`src/rtl/sleep_ctrl.sv`:
```
// sleep_ctrl: requester-side countdown timer with a built-in one-second prescaler.
// A start/secs request arms an N-second delay; timeup is held in DONE until ack,
// start or cancel. Pause freezes the countdown, cancel aborts, start retriggers.
// Optional feature macro: SLEEP_CTRL_REMAIN_EN adds the remain output port.
module sleep_ctrl #(
  parameter int unsigned TICK_DIV = 50000000,
  parameter int unsigned SEC_W    = 8
) (
  input  logic             inclok,
  input  logic             rst,
  input  logic             start,
  input  logic [SEC_W-1:0] secs,
  input  logic             pause,
  input  logic             cancel,
  input  logic             ack,
  output logic             busy,
  output logic             timeup,
  output logic             tick_out
`ifdef SLEEP_CTRL_REMAIN_EN
  ,
  output logic [SEC_W-1:0] remain
`endif
);

  localparam int unsigned PW = $clog2(TICK_DIV);
  localparam logic [PW-1:0] PreMax  = PW'(TICK_DIV - 1);
  localparam logic [PW-1:0] PreHalf = PW'(TICK_DIV / 2);

  typedef enum logic [1:0] {StIdle, StRun, StPause, StDone} state_e;

  state_e           state_q, state_d;
  logic [PW-1:0]    presc_q, presc_d;
  logic [SEC_W-1:0] remain_q, remain_d;

  // State and counter registers, synchronous active-high reset.
  always_ff @(posedge inclok) begin
    if (rst) begin
      state_q  <= StIdle;
      presc_q  <= '0;
      remain_q <= '0;
    end else begin
      state_q  <= state_d;
      presc_q  <= presc_d;
      remain_q <= remain_d;
    end
  end

  // Next-state and counter update; priority cancel > start > pause > tick.
  always_comb begin
    state_d  = state_q;
    presc_d  = presc_q;
    remain_d = remain_q;
    if (cancel) begin
      state_d  = StIdle;
      presc_d  = '0;
      remain_d = '0;
    end else if (start) begin
      presc_d  = '0;
      remain_d = secs;
      state_d  = (secs == '0) ? StDone : StRun;
    end else begin
      unique case (state_q)
        StRun, StPause: begin
          if (pause) begin
            state_d = StPause;
          end else begin
            // Leaving PAUSE counts on the same edge so each paused cycle costs one cycle.
            state_d = StRun;
            if (presc_q == PreMax) begin
              presc_d  = '0;
              remain_d = remain_q - 1'b1;
              // Enter DONE at 1 so the counter never wraps.
              if (remain_q == SEC_W'(1)) state_d = StDone;
            end else begin
              presc_d = presc_q + 1'b1;
            end
          end
        end
        StDone: begin
          if (ack) state_d = StIdle;
        end
        StIdle: ;
        default: state_d = StIdle;
      endcase
    end
  end

  // Outputs decoded purely from registered state and counters.
  always_comb begin
    busy     = (state_q == StRun) || (state_q == StPause);
    timeup   = (state_q == StDone);
    tick_out = busy && (presc_q >= PreHalf);
`ifdef SLEEP_CTRL_REMAIN_EN
    remain   = remain_q;
`else
    // remain_q stays internal; it still decides when DONE is entered.
`endif
  end

endmodule

```
`config.mk`:
```
export PLATFORM = ihp-sg13g2
export DESIGN_NAME = sleep_ctrl
export DESIGN_NICKNAME = d
export VERILOG_FILES = /design/src/rtl/sleep_ctrl.sv
export SDC_FILE = /design/constraint.sdc
export NUM_CORES = 1
export LEC_CHECK = 0
export BUFFER_PORTS_ARGS = -buffer_cell sg13g2_buf_4
export CORE_ASPECT_RATIO = 0.75
export CORE_MARGIN = 22
export CORE_UTILIZATION = 65
export DETAILED_ROUTE_END_ITERATION = 6
export PLACE_DENSITY = 0.9
export SLEW_MARGIN = 5
export SYNTH_ARGS = -nofsm -noshare
export SYNTH_HDL_FRONTEND = slang
export SYNTH_SLANG_ARGS = --single-unit
export TNS_END_PERCENT = 20
```
`constraint.sdc`:
```
create_clock -name inclok -period 4.11 [get_ports inclok]
set_input_delay 0.411 -clock inclok [delete_from_list [all_inputs] [get_ports inclok]]
set_output_delay 0.411 -clock inclok [all_outputs]
set_load 0.05 [all_outputs]
```
# --- After elaboration in Yosys (flattened, before gate mapping) ---
# Cells that the tools add are included.
op_classes:
  bitwise: 1
  muxes: 12
  div_mod_pow: 0
  shifts: 0
  add_sub_neg: 2
  n_eq_ne: 7
  reduce_logical: 12
  order_cmp: 1
  mul: 0
ops:
  columns: ["operator", "n"]
  rows:
  - ["$mux W8", 4]
  - ["$add A26 B1 Y26 const B", 1]
  - ["$eq A26 B26 Y1 const B", 1]
  - ["$ge A26 B25 Y1 const B", 1]
  - ["$mux W26", 1]
  - ["$mux W2", 6]
  - ["$eq A8 B1 Y1 const B", 1]
  - ["$logic_not A8 Y1", 1]
  - ["$sub A8 B1 Y8 const B", 1]
  - ["$eq A2 B2 Y1 const B", 2]
  - ["$pmux W2 S2", 1]
  - ["$reduce_and A2 Y1", 2]
  - ["$reduce_bool A2 Y1", 2]
  - ["$reduce_or A2 Y1", 2]
  - ["$ne A3 B3 Y1 const B", 1]
  - ["$reduce_and A3 Y1", 1]
  - ["$reduce_bool A3 Y1", 1]
  - ["$reduce_or A3 Y1", 1]
  - ["$eq A2 B1 Y1 const B", 1]
  - ["$ne A2 B2 Y1 const B", 1]
  - ["$logic_and A1 B1 Y1", 1]
  - ["$logic_or A1 B1 Y1", 1]
  - ["$not A1 Y1", 1]
word_totals:
  memories: 0
  elab_cells: 38
  output_inout_bits: 3
  ramBits: 0
  latch_bits: 0
  reg_bits: 36
  mem_bits_ro: 0

# --- Depth between registers and ports, before layout ---
# Gate-level depths: netlist of run 1.
depth:
  ltp_word: 6
  depth_mapped: 7
  ltp_nobuf: 6

# --- Least setup slack after synthesis of run 1 ---
# Ideal clock, no wire load.
synth_path:
  path_type: "reg-to-output"
  start: "register state_q[1]"
  end: "output tick_out"
  path_stages_with_launch: 6
  t_arrival_ns: 1.243
  setup_slack_ns: 2.456
  t_required_ns: 3.699
  path_cell_list: "dfrbpq_1 -> buf_8 -> xnor2_1 -> inv_1 -> nand3_1 -> o21ai_1"
synth_between:
  elab_chain_len: 3
  word_cells_on_any_way: 4
  cone_classes: "eq/ne: 2; reduce/logical: 2"
synth_lines:
  columns: ["element", "line_no", "source"]
  rows:
  - ["start: declaration", "31", "state_e state_q, state_d;"]
  - ["start signal: assignment", "38", "state_q <= StIdle;"]
  - ["start signal: assignment", "42", "state_q <= state_d;"]
  - ["$eq A2 B1 Y1 or $eq A2 B2 Y1 (tied branches)", "90", "busy = (state_q == StRun) || (state_q == StPause);"]
  - ["$logic_or A1 B1 Y1 (*)", "90", null]
  - ["named net busy", "16", "output logic busy,"]
  - ["$logic_and A1 B1 Y1 (*)", "92", "tick_out = busy && (presc_q >= PreHalf);"]
  - ["end: declaration", "18", "output logic tick_out"]
# The timed path passes the listed nets; every way through them passes the cells marked *.

# --- Worst setup path in the final report of run 1 ---
layout_path:
  start: "register presc_q[7]"
  end: "register remain_q[7]"
layout_between:
  elab_chain_len: 3
layout_lines:
  columns: ["element", "line_no", "source"]
  rows:
  - ["start: declaration", "32", "logic [PW-1:0] presc_q, presc_d;"]
  - ["start signal: assignment", "43", "presc_q <= presc_d;"]
  - ["$eq A26 B26 Y1", "69", "if (presc_q == PreMax) begin"]
  - ["$reduce_bool A2 Y1 (no source line)", null, null]
  - ["$reduce_and A3 Y1 (no source line)", null, null]
  - ["end signal: assignment", "44", "remain_q <= remain_d;"]
  - ["end: declaration", "33", "logic [SEC_W-1:0] remain_q, remain_d;"]
# Every way passes these cells.
# A chain may end at the register's enable or synchronous reset.

==> results of run 1 <==
-- sequential cells by signal (all words and copies together) (netlist names) --
signal	count
presc_q	26
remain_q	8
state_q	2
-- area by class of cell --
type                       count  area [um2]  area share (%)
multi-input combinational    206        2100            45.4
sequential                    36        1760            38.2
timing repair buffer          26         305            6.60
tie                           36         261            5.66
clock buffer                   9         131            2.83
inverter                       7        38.1           0.825
clock inverter                 4        21.8           0.472
-- power groups by stage --
stage	Combinational, mW	Clock [mW]	Sequential (mW)
floorplan	0.0225	0	0.485
global placement	0.0355	0	0.486
detailed placement	0.0361	0	0.486
CTS	0.0362	0.169	0.480
global route	0.0407	0.183	0.480
finish	0.0373	0.166	0.480
-- cell families after synthesis --
kind of cell              share of synthesized area, %
AOI/OAI and AO/OA                                 7.26
other                                            0.183
xor gates and xnor gates                          9.13
buffers and inverters                             2.69
and+or+nand+nor                                   35.0
DFF                                               44.4
muxes                                             1.37
-- cell usage in the layout, fill, tap and decap left out --
| cell | netlist | routed |
|---|---|---|
| nor2b_1 | 7 | 7 |
| xor2_1 | 16 | 16 |
| or3_1 | 6 | 6 |
| a221oi_1 | 1 | 1 |
| or4_1 | 6 | 6 |
| nor4_1 | 8 | 8 |
| mux2_1 | 3 | 3 |
| o21ai_1 | 17 | 17 |
| and2_1 | 7 | 7 |
| inv_1 | 7 | 11 |
| nor3_1 | 7 | 7 |
| nand2_1 | 15 | 15 |
| a22oi_1 | 1 | 1 |
| nand3b_1 | 5 | 5 |
| nor4_2 | 1 | 1 |
| and4_1 | 4 | 4 |
| tiehi | 1 | 36 |
| nand3_1 | 16 | 16 |
| nor2_1 | 39 | 39 |
| and3_1 | 2 | 2 |
| nand2b_1 | 6 | 6 |
| xnor2_1 | 9 | 9 |
| buf_4 | 0 | 25 |
| a21oi_1 | 12 | 12 |
| buf_1 | 5 | 10 |
| or2_1 | 4 | 4 |
| nand4_1 | 14 | 14 |
| dfrbpq_1 | 36 | 36 |
-- routing by layer --
layer	global-route usage [%]	share of wire, %	vias to the layer above	routed length (um)
Metal2	16.1	49	882	3440
Metal3	11.4	48	38	3380
Metal1	-	-	1032	-
Metal4	0.349	2.9	2	203
Metal5	0	0.028	-	2
-- worst min path at each step --
stage	startpoint	end	slack, ps	cells past startpoint
after floorplan	presc_q[6]	presc_q[6]	280	2
after global placement	presc_q[22]	presc_q[22]	310	2
after detailed placement	presc_q[22]	presc_q[22]	310	2
after CTS	presc_q[22]	presc_q[22]	320	2
after global routing	presc_q[24]	presc_q[24]	340	2
final	presc_q[22]	presc_q[22]	320	2
-- through the flow --
step	area, um2	utilization, %
after floorplan	4230	-
after global placement	4460	77.4
after detailed placement	4460	77.4
after CTS	4620	80.0
after global routing	4620	80.0
final	4620	80.0
-- tightest hold or removal path: stages (launching register included) --
cell and delay [ps]:
dfrbpq_1 190, o21ai_1 40, a21oi_1 50
==> metrics.txt, run 1 <==
status finished, final reports clean; critical path's top delay family simple AND/OR/NAND/NOR gates; synthesized area per cell about 15 um2; TritonCTS clock tree built; worst setup path end remain_q[7]; H-tree Lvls 3; antenna-violating nets left 0; core box area between 0.005 and 0.006 mm2; vias per cell between 6 and 7; clock power share between 20% and 30%; initial antenna violation count 0; DR vias around 2k; CP max stage delay 480 ps; setup ws final approximately 2300 ps; reg2reg start presc_q[7]; drt initial violations ~130; vias in the first global route between 1.5k and 2k; post-layout min period 1840 ps; WP depth 5; first-pass GRT wire length about 11,000 um; Clock Latency Late Sink 220 ps; dpl ws around 2400 ps; max frequency 544 MHz; DRT Pass-1 Iters 4; Syn Inst Count between 200 and 300; RR Endpoint remain_q[7]; Slew Viols, Final 0; Synth area leaders dfrbpq_1 44%, nor2_1 7.1%, xor2_1 5.8%; WHS 322 ps; Root Driver buf_4; #FFs+latches synth 36; Yosys Warn Count 1; R2R depth 5; CP required roughly 4200 ps; cell-internal power between 500 and 600 uW; dominant cell type by area after synthesis dfrbpq_1; R2R setup slack around 2300 ps; Crit Path Class reg -> reg; post-CTS sizing 0; Hold-fix buffers, CTS 0; Reg clk slew, reported paths approximately 40 ps; startpoint types flop; grt total ovfl 0; Post-synth top cells 39 x nor2_1, 36 x dfrbpq_1, 17 x o21ai_1; RSZ-0062 raised after global routing no; starting density of the core between 60% and 70%; max_slew headroom about four fifths; DRC viols 0; Synth Flop Type dfrbpq_1; row count 17; cell mode on critical path or4_1; Slowest-stage cell, CP nor4_1; crit path launch presc_q[7]; combinational share of power 5.5%; Die H about 110 um; Post-Layout Cell Count about 320; worst slew pin tran approximately 530 ps; Fin Clk Skew roughly 5.4 ps; final net count between 300 and 400; Tap Cells 0; Cell Chain, Critical Path or4_1, nor4_1, nand4_1, or4_1, and4_1; sequential share of power a little over two thirds; area fraction of the dominant cell type after synthesis between 40% and 50%; HPWL Detailed 5600 um; IO Port Bufs 16; TritonCTS sink count 36; crit share post-route between 40 and 50%; Post-Syn Area around 0.0040 mm2; Max Root-Sink Buffers 2; largest net degree at the start of global routing 9; leakage around 90 nW; CTS buffer count 9; Final GP Congestion between 0.4 and 0.5; total power approximately 680 uW; worst path arrival time 1950 ps; Hold Crit Class reg -> reg; VDD IR max 0.992 mV; Max FO, Critical Path 7; cell with the most instances after synthesis nor2_1; area growth from synthesis to layout 16.2%; pwr dens approximately 150 mW/mm2; Placed Cells just over 300; register area share after synthesis between 40% and 50%; Net Sw Frac around 16%; DIE AREA about 0.015 mm2; antenna fix cells 0; Die Wd 134 um; library cells used by synthesis 29; max-fanout violation count 0; all-layer global routing usage under 10%; Setup violations, final 0; final-report hold violation count 0; I/O pins 17; WP buf/inv 0; WL per Instance about 22 um; Setup TNS Final 0 ps; Max Cap Viol 0; drt total wl around 7000 um; Fillers 258; share of layout cells above drive strength 1 between 8 and 9%; post-CTS setup buffer count 0; Psw approximately 110 uW; element type at the critical path end flop
Power figures use the tool's default switching activity.
==> run 2: changes to the inputs <==
--- a/config.mk
+++ b/config.mk
@@ -8,9 +8,9 @@
 export BUFFER_PORTS_ARGS = -buffer_cell sg13g2_buf_4
 export CORE_ASPECT_RATIO = 0.75
 export CORE_MARGIN = 22
-export CORE_UTILIZATION = 65
+export CORE_UTILIZATION = 60
 export DETAILED_ROUTE_END_ITERATION = 6
-export PLACE_DENSITY = 0.9
+export PLACE_DENSITY = 0.84
 export SLEW_MARGIN = 5
 export SYNTH_ARGS = -nofsm -noshare
 export SYNTH_HDL_FRONTEND = slang
==> constraint.sdc (replaced) <==
create_clock -name inclok -period 1.8 [get_ports inclok]
set_input_delay 0.18 -clock inclok [delete_from_list [all_inputs] [get_ports inclok]]
set_output_delay 0.18 -clock inclok [all_outputs]
set_load 0.05 [all_outputs]
==> run 2 against run 1 <==
Compared with the run above:
- clock power increased by 120%
- die area grew 5.3%
- non-clock buffer count grew 3
- setup slack worse by 2100 ps
- cell count increased by 0.93%
- critical endpoint is now presc_q[25]
- largest power group unchanged
- highest routed layer unchanged
==> metrics.txt, run 2 (synthesis gave the netlist of run 1 again) <==
RR Endpoint presc_q[25]; Die H about 110 um; status finished, final reports clean; crit share post-route 89.5%; DRC viols 0; antenna fix cells 0; initial antenna violation count 0; drt initial violations 100; drt total wl 6850 um; critical path's top delay family simple AND/OR/NAND/NOR gates; Placed Area about 0.0045 mm2; Fin Clk Skew 4.10 ps; Slowest-stage cell, CP nor4_1; R2R setup slack between 150 and 200 ps; final-report hold violation count 0; DR vias between 1.5k and 2k; Max Root-Sink Buffers 2; RSZ-0062 raised after global routing no; max reg flops 26; antenna-violating nets left 0; HPWL Detailed 5510 um; Post-Layout Cell Count about 330; most frequent cells in the layout 39 x nor2_1, 36 x dfrbpq_1, 36 x tiehi; vias per cell 5.93; reg2reg start presc_q[7]; pwr dens 335 mW/mm2; Crit Path Class reg -> reg; leading registers by flop count presc_q (26), remain_q (8), state_q (2); share of layout cells above drive strength 1 slightly below 8%; Hold Crit Class in -> reg; largest net degree at the start of global routing 9; crit path launch presc_q[7]; area growth from synthesis to layout 16.7%; TritonCTS clock tree built; Setup violations, final 0; H-tree Lvls 3; startpoint types flop; DIE AREA ~0.016 mm2; grt total ovfl 0; Tap Cells 0; starting density of the core a little over 60%; Final GP Congestion slightly above 0.5; WP buf/inv 1; max-fanout violation count 0; Metal3 WL 3430 um; CTS buffer count 9; post-CTS setup buffer count 0; Slew Viols, Final 0; Cell Chain, Critical Path or4_1, nor4_1, nand3_1, nand2_1, buf_1, nor2_1; max frequency ~620 MHz; final net count 339; WL per Instance 20.9 um; Placed Cells between 300 and 400; row count 18; Max FO, Critical Path 8; post-CTS sizing 0; R2R depth 6; Root Driver buf_4; VDD IR max approximately 2.4 mV; wire length on Metal2 between 3000 and 4000 um; commonest non-fill, non-tap cell in the layout nor2_1; max_slew headroom a little over four fifths; Reg clk slew, reported paths approximately 40 ps; Setup TNS Final 0 ps; all-layer global routing usage 6.41%; DRT Pass-1 Iters 4; Metal4 wire len 205 um; core box area about 0.0064 mm2; Top reg by flops presc_q; I/O pins 17; WP depth 6; worst path arrival time between 1500 and 2000 ps; worst slew pin tran about 420 ps; leakage between 100 and 150 nW; Die Wd approximately 140 um; TritonCTS sink count 36; CP max stage delay 390 ps; post-route cell area roughly 0.0046 mm2; worst setup path end presc_q[25]; CP required between 1500 and 2000 ps; IO Port Bufs 16; post-layout min period 1610 ps; Clock Latency Late Sink 220 ps; element type at the critical path end flop; vias in the first global route approximately 1.9k; Max Cap Viol 0; first-pass GRT wire length between 10,000 and 15,000 um; Hold-fix buffers, CTS 0
-- run 2: cell count changes in the layout (fill, tap and decap cells not counted) --
cell,change
buf_1,+3
-- run 2: where the power goes --
part / internal, mW / total [mW] / switching (mW)
combinational: 0.0365 / 0.0843 / 0.0477
sequential: 1.09 / 1.10 / 0.00652
clock: 0.189 / 0.371 / 0.181
-- run 2: final cells by class --
| type | count | area [um2] |
|---|---|---|
| fill | 330 | 1730 |
| inverter | 7 | 38.1 |
| multi-input combinational | 206 | 2100 |
| sequential | 36 | 1760 |
| clock inverter | 4 | 21.8 |
| timing repair buffer | 29 | 327 |
| clock buffer | 9 | 131 |
| tie | 36 | 261 |
-- run 2: how the worst min path moves through the flow --
stage	slack (ps)	endpoint	from	cells past startpoint
4_1_cts	150	remain_q[3]	secs[3]	3
3_5_place_dp	310	presc_q[6]	presc_q[6]	2
5_1_grt	140	remain_q[3]	secs[3]	3
3_3_place_gp	300	presc_q[22]	presc_q[22]	2
2_1_floorplan	280	presc_q[6]	presc_q[6]	2
6_report	150	remain_q[3]	secs[3]	3
-- run 2: through the flow --
stage	hold WS, ps	util (%)	total power, mW	worst slack [ps]
detailed placement	309	70.4	1.19	246
finish	154	72.8	1.55	189
CTS	145	72.8	1.56	220
global placement	302	70.4	1.19	301
floorplan	276	-	1.16	355
global route	143	72.8	1.61	91.3
-- run 2: routing by layer --
layer / vias to the layer above / GRT usage, % / part of all wire (%)
Metal1: 1035 / - / -
Metal2: 853 / 15.2 / 47
Metal3: 49 / 11.0 / 50
Metal4: 2 / 0 / 3.0
Metal5: - / 0 / 0.19
-- run 2: tightest hold or removal path, stage by stage --
cell and delay [ps]:
buf_4 60, o21ai_1 70, a21oi_1 30
==> run 3: changes to the inputs <==
--- a/config.mk
+++ b/config.mk
@@ -10,7 +10,7 @@
 export CORE_MARGIN = 22
 export CORE_UTILIZATION = 60
 export DETAILED_ROUTE_END_ITERATION = 6
-export PLACE_DENSITY = 0.84
+export PLACE_DENSITY = 0.85
 export SLEW_MARGIN = 5
 export SYNTH_ARGS = -nofsm -noshare
 export SYNTH_HDL_FRONTEND = slang
==> run 3 against run 2 <==
Compared with the run above:
- sequential cell count did not move
- power grew 0.80%
- critical endpoint is now presc_q[17]
- register-to-register slack better by 40 ps
- non-clock buffer count down 1
==> metrics.txt, run 3 (synthesis gave the netlist of run 1 again) <==
final net count 338; VDD IR max ~3.5 mV; Fin Clk Skew 11.7 ps; post-CTS sizing 0; largest net degree at the start of global routing 9; element type at the critical path end flop; commonest non-fill, non-tap cell in the layout nor2_1; Reg area around 0.0018 mm2; max frequency 637 MHz; Fillers 320; H-tree Lvls 3; Hold Crit Class in -> reg; CP required around 1900 ps; Placed Area around 0.0045 mm2; first-pass GRT wire length 12,000 um; grt total ovfl 0; clock power share about a quarter; DIE AREA roughly 0.016 mm2; Slowest-stage cell, CP nor4_1; Max Cap Viol 0; worst slew pin tran ~380 ps; combinational share of power under 10%; CTS buffer count 9; DRC viols 0; share of layout cells above drive strength 1 7.98%; post-layout util 72.7%; Clock Latency Late Sink roughly 230 ps; area growth from synthesis to layout 16.5%; Setup violations, final 0; drt total wl about 7000 um; core box area between 0.006 and 0.007 mm2; CP max stage delay between 300 and 400 ps; Hold-fix buffers, CTS 0; Reg clk slew, reported paths roughly 40 ps; I/O pins 17; Top reg by flops presc_q; DRT Pass-1 Iters 4; cell-internal power between 1 and 1.5 mW; Die H 114 um; initial antenna violation count 0; all-layer global routing usage 6.81%; post-route cell area 0.00463 mm2; Final GP Congestion between 0.4 and 0.5; leading registers by flop count presc_q (26), remain_q (8), state_q (2); starting density of the core between 60% and 70%; RSZ-0062 raised after global routing no; antenna-violating nets left 0; Slew Viols, Final 0; drt initial violations ~150; Max FO, Critical Path 8; vias in the first global route around 2k; worst path arrival time 1680 ps; Placed Cells 313; Die Wd 138 um; vias per cell ~6; crit share post-route approximately 87%; Post-Layout Cell Count about 330; Net Sw Frac around 16%; startpoint types flop; max_slew headroom approximately 85%; multi-input logic area around 0.0021 mm2; sequential share of power 70.1%; post-CTS setup buffer count 0; most frequent cells in the layout 39 x nor2_1, 36 x dfrbpq_1, 36 x tiehi; TritonCTS sink count 36; status finished, final reports clean; DR vias approximately 2.0k; leakage approximately 120 nW; HPWL Detailed 5780 um; Tap Cells 0; Crit Path Class reg -> reg; Max Root-Sink Buffers 2; pwr dens around 340 mW/mm2; antenna fix cells 0; Psw between 200 and 250 uW; IO Port Bufs 16; final-report hold violation count 0; TritonCTS clock tree built; Root Driver buf_4; row count 18; WL per Instance around 22 um; WHS 158 ps; max reg flops 26; post-layout min period roughly 1600 ps; Cell Chain, Critical Path or4_1, nor4_1, nand3_1, nand2_1, buf_1, nor2_1; Setup TNS Final 0 ps; max-fanout violation count 0
## run 3: final cells by class
| cell class | instances | area share, % |
|---|---|---|
| clock inverters | 4 | 0.470 |
| repair buffers | 28 | 6.90 |
| flip-flops and latches | 36 | 38.1 |
| multi-input cells | 206 | 45.3 |
| inverters | 7 | 0.823 |
| clock buffers | 9 | 2.82 |
| tie cells | 36 | 5.64 |
## run 3: final timing paths
path	startpoint	endpoint	slack, ps	cells past startpoint
max	presc_q[7]	presc_q[17]	230	6
min reg2reg	presc_q[6]	presc_q[6]	320	2
min	secs[5]	remain_q[5]	160	3
max reg2reg	presc_q[7]	presc_q[17]	230	6
## run 3: layer usage
| metal | vias up | global-route usage [%] | routed length [um] |
|---|---|---|---|
| Metal3 | 60 | 10.3 | 3090 |
| Metal5 | - | 0 | 3 |
| Metal1 | 1035 | - | - |
| Metal4 | 2 | 0.0935 | 232 |
| Metal2 | 865 | 18.1 | 3790 |
## run 3: power groups by stage
stage | logic, mW | registers (mW) | clock network, mW
after detailed placement | 0.0819 | 1.11 | 0
after floorplan | 0.0514 | 1.11 | 0
after CTS | 0.0821 | 1.10 | 0.391
after global routing | 0.0930 | 1.10 | 0.423
final | 0.0844 | 1.10 | 0.384
after global placement | 0.0804 | 1.11 | 0
## run 3: critical path: cells and delay by family (launching register included)
kind	cells	cell delay [ps]
and+or+nand+nor	5	1040
buffers and inverters	1	180
DFF	1	230
## run 3: stage by stage
stage / power (mW) / setup slack (ps)
5_1_grt: 1.61 / 32.2
3_3_place_gp: 1.19 / 314
2_1_floorplan: 1.16 / 355
3_5_place_dp: 1.19 / 259
6_report: 1.56 / 231
4_1_cts: 1.57 / 252
